**config.mk**
```make
export PLATFORM = ihp-sg13g2
export DESIGN_NAME = pc_sequencer
export DESIGN_NICKNAME = d
export VERILOG_FILES = /design/src/rtl/pc_sequencer.sv
export SDC_FILE = /design/constraint.sdc
export NUM_CORES = 1
export LEC_CHECK = 0
export ABC_AREA = 1
export BUFFER_PORTS_ARGS = -buffer_cell sg13g2_buf_2
export CAP_MARGIN = 20
export CORE_MARGIN = 35
export CORE_UTILIZATION = 51
export CTS_CLUSTER_SIZE = 4
export DETAILED_ROUTE_END_ITERATION = 10
export PLACE_DENSITY_LB_ADDON = 0.2
export SYNTH_ARGS = -nofsm -noshare
export SYNTH_HDL_FRONTEND = slang
export SYNTH_SLANG_ARGS = --single-unit
```
**constraint.sdc**
```tcl
create_clock -name clk -period 1.85 [get_ports clk]
set_input_delay 0.37 -clock clk [delete_from_list [all_inputs] [get_ports clk]]
set_output_delay 0.37 -clock clk [all_outputs]
set_load 0.1 [all_outputs]
```
**src/rtl/pc_sequencer.sv**
```systemverilog
// Fetch program counter sequencer: sequential step, branch and exception redirects, valid/ready fetch handshake.
// Optional macro PC_SEQ_ALIGN_CHECK_EN replaces misaligned branch targets with EXC_VECTOR and pulses misalign_err.
module pc_sequencer #(
    parameter logic [31:0] RESET_PC   = 32'h0000_0000,
    parameter logic [31:0] EXC_VECTOR = 32'h0000_0080,
    parameter int unsigned STEP       = 4
) (
    input  logic        clk,
    input  logic        reset,
    input  logic        stall,
    input  logic        br_valid,
    input  logic [31:0] br_target,
    input  logic        exc_valid,
    input  logic        req_ready,
    output logic        req_valid,
    output logic [31:0] fetch_pc,
    output logic        redirect_pending,
    output logic        misalign_err
);

    localparam int unsigned PC_W = 32;

    typedef enum logic [1:0] {
        S_IDLE  = 2'd0,
        S_ISSUE = 2'd1,
        S_STALL = 2'd2
    } state_e;

    state_e            state_q, state_d;
    logic [PC_W-1:0]   pc_q, pc_d;
    logic [PC_W-1:0]   pend_tgt_q, pend_tgt_d;
    logic              pend_q, pend_d;
    logic              pend_exc_q, pend_exc_d;
    logic              req_valid_q, req_valid_d;
    logic              mis_q, mis_d;

    logic              redir_c;
    logic              mis_c;
    logic              redir_exc_c;
    logic [PC_W-1:0]   redir_tgt_c;
    logic [PC_W-1:0]   pc_step_c;

    // Resolve this cycle's redirect; a misaligned branch is promoted to an exception-class redirect.
    always_comb begin
        redir_c = exc_valid | br_valid;
`ifdef PC_SEQ_ALIGN_CHECK_EN
        mis_c = br_valid & ~exc_valid & (br_target[1:0] != 2'b00);
`else
        mis_c = 1'b0;
`endif
        redir_exc_c = exc_valid | mis_c;
        redir_tgt_c = redir_exc_c ? EXC_VECTOR : br_target;
        pc_step_c   = pc_q + PC_W'(STEP);
    end

    always_comb begin
        state_d    = state_q;
        pc_d       = pc_q;
        pend_d     = pend_q;
        pend_tgt_d = pend_tgt_q;
        pend_exc_d = pend_exc_q;
        mis_d      = 1'b0;

        case (state_q)
            S_IDLE: begin
                state_d = S_ISSUE;
                pend_d  = 1'b0;
                if (redir_c) begin
                    pc_d  = redir_tgt_c;
                    mis_d = mis_c;
                end
            end
            S_ISSUE: begin
                if (req_ready) begin
                    if (redir_c) begin
                        pc_d  = redir_tgt_c;
                        mis_d = mis_c;
                    end else if (pend_q) begin
                        pc_d = pend_tgt_q;
                    end else begin
                        pc_d = pc_step_c;
                    end
                    pend_d     = 1'b0;
                    pend_exc_d = 1'b0;
                    state_d    = stall ? S_STALL : S_ISSUE;
                end else if (redir_c && (!pend_q || !pend_exc_q || redir_exc_c)) begin
                    // A pending exception is never displaced by a later branch.
                    pend_d     = 1'b1;
                    pend_tgt_d = redir_tgt_c;
                    pend_exc_d = redir_exc_c;
                    mis_d      = mis_c;
                end
            end
            S_STALL: begin
                if (redir_c) begin
                    pc_d       = redir_tgt_c;
                    pend_d     = 1'b0;
                    pend_exc_d = 1'b0;
                    mis_d      = mis_c;
                end
                if (!stall) begin
                    state_d = S_ISSUE;
                end
            end
            default: begin
                state_d = S_IDLE;
            end
        endcase

        req_valid_d = (state_d == S_ISSUE);
    end

    always_ff @(posedge clk or negedge reset) begin
        if (!reset) begin
            state_q     <= S_IDLE;
            pc_q        <= RESET_PC;
            pend_q      <= 1'b0;
            pend_tgt_q  <= '0;
            pend_exc_q  <= 1'b0;
            req_valid_q <= 1'b0;
            mis_q       <= 1'b0;
        end else begin
            state_q     <= state_d;
            pc_q        <= pc_d;
            pend_q      <= pend_d;
            pend_tgt_q  <= pend_tgt_d;
            pend_exc_q  <= pend_exc_d;
            req_valid_q <= req_valid_d;
            mis_q       <= mis_d;
        end
    end

    assign req_valid        = req_valid_q;
    assign fetch_pc         = pc_q;
    assign redirect_pending = pend_q;
    assign misalign_err     = mis_q;

endmodule

```
==> qor.yml, run 1 <==
power:
  power_frac_clock_pct: 19.5
  seqPwrFrac_pct: 47.9
  p_per_area_mw_per_mm2: 697
  total_leakage_power_nw: 310
  p_sw_share_pct: 34.7
  power.switching_mw: 1.98
  internal_power_mw: 3.73
  fin_total_pwr_mw: 5.72
  pwr-share-comb_pct: 32.5
  max-vdd-ir-drop_mv: 10.2
die:
  coreArea_sq_mm: 0.0124
  ios: 73
  fp.dieH_um: 183
  n_tap_cell: 0
  start_util_pct: 52.9
  die_x_um: 183
  fp-row-count: 29
  dieArea_sq_mm: 0.0336
synth:
  synth_compound_area_share_pct: 15.2
  synth_comb_area_leader: "simple AND/OR/NAND/NOR gates"
  syn-num-nets: 442
  synth-xor-area-share_pct: 0.222
  synth-seq-cells: 68
  seq_area_frac_synth_pct: 51.0
  ys_types: 23
  yosysWarnings: 1
  postSynthCellCount: 404
  yosys.area_share.simple_pct: 18.5
  synthMuxAreaShare_pct: 8.05
  netlist_area_sq_mm: 0.00654
  syn_area_per_cell_sq_um: 16.2
timing:
  setup_tns_ns: -0.0107
  drv_fanout: 1
  period_needed_ns: 1.86
  finalCritPeriodShare_pct: 101
  hold_viol: 0
  timing.slew.headroom_pct: 83.7
  rsz0062_at_grt: "true"
  fmax_mhz: 537
  worst_pin_slew_ns: 0.409
  finalSetupViolations: 1
  fin_hold_ws_ns: 0.202
  clock_skew_ns: 0.00480
  drv_slew: 0
  setup_slack_ns: -0.0107
clock_tree:
  hold_buffers: 0
  cts.htree.levels: 4
  numCtsBuffers: 17
  clk_path_buf_depth: 2
  cts_tree: "done"
  clk_pin_slew_worst_paths_ns: 0.03
  cts.sink_count: 68
  root_buffer: "buf_4"
  clk_latency_ns: 0.33
placement:
  dp_cells: 504
  dp_hpwl_um: 11600
  place.gp.congestion: 0.504
  place_area_sq_mm: 0.00744
  dp_slack_ns: -0.0449
  port_buffers: 71
final_layout:
  most-common-layout-cells: "77 x buf_2, 71 x buf_1, 64 x inv_1, 64 x dfrbpq_1, 32 x a22oi_1"
  area_growth_pct: 25.5
  drive_above_1_share_pct: 21.1
  n_antenna_cell: 0
  nFillCells: 617
  final_util_pct: 66.4
  layout_commonest_cell: "buf_2"
  final_cell_count_no_fill: 565
  final_area_sq_mm: 0.00821
  finalNetCount: 590
routing:
  wl_metal3_um: 6530
  drt_iter0_drc: 201
  routedWlPerCell_um: 27.3
  drcViolationCount: 0
  drtAntennaViolNets: 0
  routed_via_density: 6.21
  vias: 3508
  wl_metal4_um: 699
  drtPass1Iterations: 4
  wl_metal2_um: 8130
  totalWireLength_um: 15400
hold_path:
  hold_start: "stall"
  hp-class: "primary input to flop"
global_routing:
  antenna_found_initial: 0
  grt_overflow_total: 0
  grt_max_degree: 17
  grt_pass1_wl_um: 23600
  grtUsageTotal_pct: 6.21
  grt_pass1_vias: 3512
outcome:
  status: "finished, violations left"
  violations: "fanout limit, setup timing"
worst_setup_path:
  cp-start-kind: "flop"
  critPathKind: "flop to flop"
  endpoint_kind: "flop"
  crit_arrival_ns: 2.06
  startpoint: "fetch_pc[4]$_DFFE_PN0P_"
  worstPathRequired_ns: 2.05
  r2r_start: "fetch_pc[4]$_DFFE_PN0P_"
  critical_path.max_fanout: 7
job:
  max_cap_violations: 0
==> timing repair <==
| item | in CTS | in global routing |
|---|---|---|
| setup buffers | 25 | 10 |
| setup endpoints to repair | 5 | 17 |
| pin swaps | 8 | 12 |
| cloned | 0 | 0 |
| resized for setup | 2 | 12 |
==> state kept, by name, indices dropped and copies added (netlist names) <==
| name | flops |
|---|---|
| pend_exc_q | 1 |
| pend_tgt_q | 32 |
| fetch_pc | 32 |
| state_q | 2 |
| redirect_pending | 1 |
==> critical path, cell delays in order, from the launching register on <==
cell	delay [ns]
dfrbpq_2	0.20
inv_4	0.03
nor3_2	0.10
buf_1	0.09
nand4_1	0.15
nor3_2	0.12
nand4_1	0.17
nor3_2	0.11
nand4_1	0.10
buf_2	0.13
nor3_2	0.10
buf_8	0.11
nand3_1	0.08
nand2b_1	0.06
nand3_1	0.08
a21oi_1	0.09
==> power groups by stage <==
stage          sequential [mW]  clock [mW]  combinational, mW
4_1_cts                   2.74        1.14               1.85
3_3_place_gp              2.75           0               1.79
3_5_place_dp              2.76           0               1.81
2_1_floorplan             3.54           0              0.559
6_report                  2.74        1.12               1.86
5_1_grt                   2.77        1.21               1.98
==> routing by layer <==
layer	up-vias	share of wire, %	GRT usage, %
Metal2	1593	53	16.0
Metal1	1777	-	-
Metal3	128	42	9.48
Metal5	-	0.47	0
Metal4	10	4.5	0.0389
==> final cells by class <==
| class | instances | area [sq um] | share of cell area, % |
|---|---|---|---|
| Timing Repair Buffer | 150 | 1290 | 15.7 |
| Multi-Input combinational cell | 259 | 2780 | 33.9 |
| Sequential cell | 68 | 3340 | 40.7 |
| Inverter | 55 | 308 | 3.76 |
| Clock buffer | 20 | 414 | 5.04 |
| Tie cell | 1 | 7.26 | 0.0884 |
| Clock inverter | 12 | 65.3 | 0.796 |
==> cells in the mapped netlist <==
library cell / number / area, sq um
dfrbpq_1: 68 / 3330
inv_1: 55 / 299
a22oi_1: 32 / 347
nand2_1: 31 / 225
nand3_1: 31 / 281
mux2_1: 29 / 526
nor2b_1: 27 / 245
nor2_1: 25 / 181
a21oi_1: 21 / 191
a221oi_1: 20 / 290
buf_1: 20 / 145
o21ai_1: 18 / 163
nand4_1: 5 / 54.4
nor3_2: 4 / 65.3
nor4_1: 4 / 43.5
nand2b_1: 3 / 27.2
nor3_1: 3 / 27.2
and3_1: 2 / 25.4
nand3b_1: 2 / 25.4
buf_2: 1 / 9.07
nand2_2: 1 / 10.9
tielo: 1 / 7.26
xnor2_1: 1 / 14.5
==> kinds of logic (layout without fill, tap and decap cells) <==
| logic type | after synthesis | after routing |
|---|---|---|
| and+or+nand+nor | 138 | 138 |
| other | 1 | 1 |
| xor gates and xnor gates | 1 | 1 |
| muxes | 29 | 29 |
| AOI/OAI and AO/OA | 91 | 91 |
| buffers and inverters | 76 | 237 |
| DFF | 68 | 68 |
==> path summary, 6_finish.rpt <==
path                                              end  slack (ns)  depth (start not counted)
setup / recovery             fetch_pc[27]$_DFFE_PN0P_       -0.01                         15
hold / removal                   state_q[1]$_DFF_PN0_        0.20                          3
setup reg to reg             fetch_pc[27]$_DFFE_PN0P_       -0.01                         15
hold reg to reg                pend_exc_q$_DFFE_PN0P_        0.29                          2
max in group asynchronous  pend_tgt_q[31]$_DFFE_PN0P_        1.06                          3
min in group asynchronous   pend_tgt_q[0]$_DFFE_PN0P_        0.24                          1
Note: power is estimated with default switching activity, not from simulation.
==> run 2: changes to the inputs <==
--- a/config.mk
+++ b/config.mk
@@ -6,12 +6,12 @@
 export NUM_CORES = 1
 export LEC_CHECK = 0
 export ABC_AREA = 1
-export BUFFER_PORTS_ARGS = -buffer_cell sg13g2_buf_2
 export CAP_MARGIN = 20
 export CORE_MARGIN = 35
-export CORE_UTILIZATION = 51
+export CORE_UTILIZATION = 56
 export CTS_CLUSTER_SIZE = 4
 export DETAILED_ROUTE_END_ITERATION = 10
+export DONT_BUFFER_PORTS = 1
 export PLACE_DENSITY_LB_ADDON = 0.2
 export SYNTH_ARGS = -nofsm -noshare
 export SYNTH_HDL_FRONTEND = slang
==> qor.yml, run 2 (synthesis gave the netlist of run 1 again) <==
routing:
  drtPass1Iterations: 4
  drtAntennaViolNets: 0
  wl_metal4_um: 458
  drt_iter0_drc: 198
  wl_metal3_um: 6630
  vias: 3299
  totalWireLength_um: 14600
  routed_via_density: 6.49
  top_layer_used: "Metal4"
  wl_metal2_um: 7470
  routedWlPerCell_um: 28.7
  drcViolationCount: 0
placement:
  place_area_sq_mm: 0.00685
  place.gp.congestion: 0.507
  port_buffers: 0
  dp_hpwl_um: 10700
  dp_slack_ns: -0.0799
hold_path:
  hp-class: "primary input to asynchronous set/reset pin"
die:
  die_x_um: 178
  start_util_pct: 59.3
  fp-row-count: 27
  fp.dieH_um: 178
  dieArea_sq_mm: 0.0317
  ios: 73
  coreArea_sq_mm: 0.0110
  n_tap_cell: 0
global_routing:
  grtUsageTotal_pct: 6.29
  grt_pass1_vias: 3369
  grt_max_degree: 69
  grt_overflow_total: 0
  grt_pass1_wl_um: 22400
  antenna_found_initial: 0
outcome:
  status: "finished, violations left"
  violations: "fanout limit, setup timing"
final_layout:
  n_antenna_cell: 0
  drive_above_1_share_pct: 8.86
  final_util_pct: 69.1
  final_area_sq_mm: 0.00762
  layout_commonest_cell: "buf_1"
  area_growth_pct: 16.5
  most-common-layout-cells: "90 x buf_1, 64 x inv_1, 64 x dfrbpq_1"
  finalNetCount: 536
worst_setup_path:
  cp-start-kind: "flop"
  slowest_stage: "dfrbpq_2"
  endpoint_kind: "flop"
  path_common_cell: "nor3_2"
  worstPathRequired_ns: 2.05
  slowest_delay_ns: 0.19
  crit_arrival_ns: 2.06
  worst-path-buf-inv: 3
  crit_chain: "nand2_2 > nor3_2 > nand4_1 > buf_2 > nor3_2 > nand4_1 > nor3_2 > nand4_1 > buf_2 > nor3_2 > buf_1 > a21oi_2 > nand3b_1 > a21oi_1"
  critPathKind: "flop to flop"
  critical_path.max_fanout: 6
  cpLargestDelayFamily: "simple AND/OR/NAND/NOR gates"
clock_tree:
  cts.htree.levels: 4
  cts.sink_count: 68
  cts_tree: "done"
  root_buffer: "buf_4"
  clk_path_buf_depth: 2
  clk_pin_slew_worst_paths_ns: 0.03
  clk_latency_ns: 0.33
  hold_buffers: 0
  numCtsBuffers: 17
timing:
  finalSetupViolations: 2
  clock_skew_ns: 0.00331
  setup_slack_ns: -0.00935
  timing.slew.headroom_pct: 80.4
  drv_slew: 0
  hold_viol: 0
  worst_pin_slew_ns: 0.491
  fmax_mhz: 538
  drv_fanout: 1
  finalCritPeriodShare_pct: 101
  period_needed_ns: 1.86
  rsz0062_at_grt: "true"
power:
  total_leakage_power_nw: 255
  p_per_area_mw_per_mm2: 733
  fin_total_pwr_mw: 5.58
  max-vdd-ir-drop_mv: 5.83
job:
  max_cap_violations: 0
## run 2: final timing paths
kind	from	endpoint	slack (ns)	depth (start not counted)
min reg2reg	pend_exc_q$_DFFE_PN0P_	pend_exc_q$_DFFE_PN0P_	0.29	2
min in group clk	br_target[2]	pend_tgt_q[2]$_DFFE_PN0P_	0.14	2
max in group asynchronous	reset	fetch_pc[23]$_DFFE_PN0P_	1.65	0
max	fetch_pc[2]$_DFFE_PN0P_	fetch_pc[29]$_DFFE_PN0P_	-0.009	14
max reg2reg	fetch_pc[2]$_DFFE_PN0P_	fetch_pc[29]$_DFFE_PN0P_	-0.009	14
min	reset	state_q[0]$_DFF_PN0_	0.14	0
## run 2: area by class of cell
type | count | area, sq um
fillers | 528 | 3410
flip-flops and latches | 68 | 3340
multi-input cells | 259 | 2800
repair buffers | 96 | 708
clock buffers | 17 | 392
inverters | 55 | 308
clock inverters | 12 | 65.3
tie cells | 1 | 7.26
## run 2: layer usage
layer | track usage, % | up-vias
Metal4 | 0 | 0
Metal5 | 0 | -
Metal1 | - | 1670
Metal3 | 10.3 | 106
Metal2 | 15.4 | 1523
## run 2: repair_timing
| action | in CTS | in global routing |
|---|---|---|
| setup endpoints to repair | 8 | 14 |
| pin swaps | 7 | 12 |
| gates resized for setup | 3 | 13 |
| setup buffers | 28 | 10 |
## run 2: stage by stage
step / setup TNS (ns) / cells / hold slack [ns]
floorplan: -3.00 / 404 / 0.268
global placement: -0.0103 / 446 / 0.282
detailed placement: -0.373 / 446 / 0.284
CTS: -0.0632 / 503 / 0.131
global route: -1.04 / 508 / 0.116
finish: -0.0128 / 508 / 0.144
## run 2: worst register-to-register path, stage by stage (launching register included)
cell,delay [ns]
dfrbpq_2,0.19
nand2_2,0.06
nor3_2,0.09
nand4_1,0.11
buf_2,0.11
nor3_2,0.11
nand4_1,0.15
nor3_2,0.11
nand4_1,0.10
buf_2,0.13
nor3_2,0.17
buf_1,0.13
a21oi_2,0.06
nand3b_1,0.14
a21oi_1,0.08
## run 2: where the power goes
part           internal [mW]  total, mW  switching (mW)
clock network          0.670       1.09           0.419
registers               2.56       2.76           0.206
logic                  0.413       1.73            1.32
==> run 3: changes to the inputs <==
--- a/config.mk
+++ b/config.mk
@@ -6,7 +6,7 @@
 export NUM_CORES = 1
 export LEC_CHECK = 0
 export ABC_AREA = 1
-export CAP_MARGIN = 20
+export CORE_ASPECT_RATIO = 1.25
 export CORE_MARGIN = 35
 export CORE_UTILIZATION = 56
 export CTS_CLUSTER_SIZE = 4
==> qor.yml, run 3 (synthesis gave the netlist of run 1 again) <==
die:
  fp-row-count: 31
  coreArea_sq_mm: 0.0113
  dieArea_sq_mm: 0.0318
  ios: 73
  fp.dieH_um: 191
  die_x_um: 167
  n_tap_cell: 0
  start_util_pct: 57.8
placement:
  dp_cells: 451
  place.gp.congestion: 0.516
  place_area_sq_mm: 0.00691
  port_buffers: 0
  dp_hpwl_um: 11100
routing:
  drcViolationCount: 0
  totalWireLength_um: 14500
  vias: 3196
  routed_via_density: 6.48
  wl_metal4_um: 631
  drtPass1Iterations: 4
  routedWlPerCell_um: 29.4
  wl_metal3_um: 6350
  wl_metal2_um: 7490
  top_layer_used: "Metal5"
  drt_iter0_drc: 155
  drtAntennaViolNets: 0
power:
  p_sw_share_pct: 34.7
  fin_total_pwr_mw: 5.56
  total_leakage_power_nw: 279
  internal_power_mw: 3.63
  power.switching_mw: 1.93
  seqPwrFrac_pct: 49.7
  p_per_area_mw_per_mm2: 740
  pwr-share-comb_pct: 30.2
  power_frac_clock_pct: 20.1
  max-vdd-ir-drop_mv: 6.19
timing:
  finalSetupViolations: 0
  fmax_mhz: 546
  drv_slew: 0
  finalCritPeriodShare_pct: 99.0
  timing.slew.headroom_pct: 80.2
  drv_fanout: 1
  hold_viol: 0
  period_needed_ns: 1.83
  fin_hold_ws_ns: 0.144
  worst_pin_slew_ns: 0.497
  rsz0062_at_grt: "true"
  clock_skew_ns: 0.00338
worst_setup_path:
  critPathKind: "flop to flop"
  endpoint_kind: "flop"
  worstPathRequired_ns: 2.05
  crit_arrival_ns: 2.03
  critical_path.max_fanout: 6
  cp-start-kind: "flop"
final_layout:
  final_util_pct: 66.4
  finalNetCount: 518
  final_cell_count_no_fill: 493
  final_area_sq_mm: 0.00750
  drive_above_1_share_pct: 8.32
  nFillCells: 564
  layout_commonest_cell: "buf_1"
  area_growth_pct: 14.8
  most-common-layout-cells: "74 x buf_1, 65 x inv_1, 64 x dfrbpq_1"
  n_antenna_cell: 0
clock_tree:
  numCtsBuffers: 17
  clk_pin_slew_worst_paths_ns: 0.03
  cts.sink_count: 68
  root_buffer: "buf_4"
  cts.htree.levels: 4
  hold_buffers: 0
  cts_tree: "done"
  clk_latency_ns: 0.33
  clk_path_buf_depth: 2
outcome:
  status: "finished, violations left"
  violations: "fanout limit"
global_routing:
  grtUsageTotal_pct: 6.13
  antenna_found_initial: 0
  grt_pass1_wl_um: 21700
  grt_pass1_vias: 3198
  grt_max_degree: 69
  grt_overflow_total: 0
hold_path:
  hp-class: "primary input to flop"
job:
  max_cap_violations: 0
==> run 3: cell count changes in the layout (fill, tap and decap cells not counted), moves of 2 or more <==
cell     delta
buf_8       +2
nor2_1      +3
nand2_2     +2
nand2_1     -2
nor2_2      -3
buf_1      -16
==> run 3: critical path, cell delays in order (launching register included) <==
cell and delay, ns:
dfrbpq_2 0.19, nand2_2 0.08, nor3_2 0.10, nand4_1 0.17, nor3_2 0.12, nand4_1 0.15
nor3_2 0.10, nand4_1 0.10, buf_2 0.13, buf_1 0.08, nand2b_2 0.11, nor2_2 0.08
nor2_1 0.04, nor2_1 0.09, nand2_1 0.07, a22oi_1 0.08
==> run 3: worst paths after layout <==
check / from / to / slack, ns / cells past startpoint
min in group asynchronous: reset / state_q[1]$_DFF_PN0_ / 0.15 / 0
hold / removal: br_target[1] / pend_tgt_q[1]$_DFFE_PN0P_ / 0.14 / 2
setup / recovery: fetch_pc[3]$_DFFE_PN0P_ / fetch_pc[21]$_DFFE_PN0P_ / 0.02 / 15
hold reg to reg: pend_exc_q$_DFFE_PN0P_ / pend_exc_q$_DFFE_PN0P_ / 0.29 / 2
setup reg to reg: fetch_pc[3]$_DFFE_PN0P_ / fetch_pc[21]$_DFFE_PN0P_ / 0.02 / 15
max in group asynchronous: reset / pend_tgt_q[19]$_DFFE_PN0P_ / 1.66 / 0
==> run 3: power by group through the flow <==
stage	combinational [mW]	sequential, mW	clock, mW
finish	1.68	2.76	1.11
global route	1.80	2.80	1.20
CTS	1.68	2.76	1.13
detailed placement	1.67	2.78	0
global placement	1.66	2.77	0
floorplan	0.559	3.54	0
==> run 3: stage by stage <==
step | setup WS (ns) | TNS [ns]
final | 0.0176 | 0
after global routing | -0.145 | -1.09
after CTS | 0.0285 | 0
after detailed placement | 0.00579 | 0
after global placement | 0.0712 | 0
after floorplan | -0.310 | -3.00
==> run 3: routing by layer <==
| layer | vias up | track usage (%) |
|---|---|---|
| Metal3 | 93 | 9.64 |
| Metal1 | 1637 | - |
| Metal2 | 1463 | 15.5 |
| Metal4 | 3 | 0 |
| Metal5 | - | 0 |
==> run 3: area by class of cell <==
class	count	area [sq um]	area share, %
inverter	55	303	4.04
multi-input combinational	259	2770	36.9
timing repair buffer	78	608	8.10
sequential	68	3340	44.5
clock inverter	12	65.3	0.870
tie	1	7.26	0.0967
clock buffer	20	414	5.51
==> run 3: repair_timing <==
action                     4_1_cts  5_1_grt
setup buffers                    1        9
pin swaps                        1        1
gates resized for setup          0        8
setup endpoints to repair        2       11
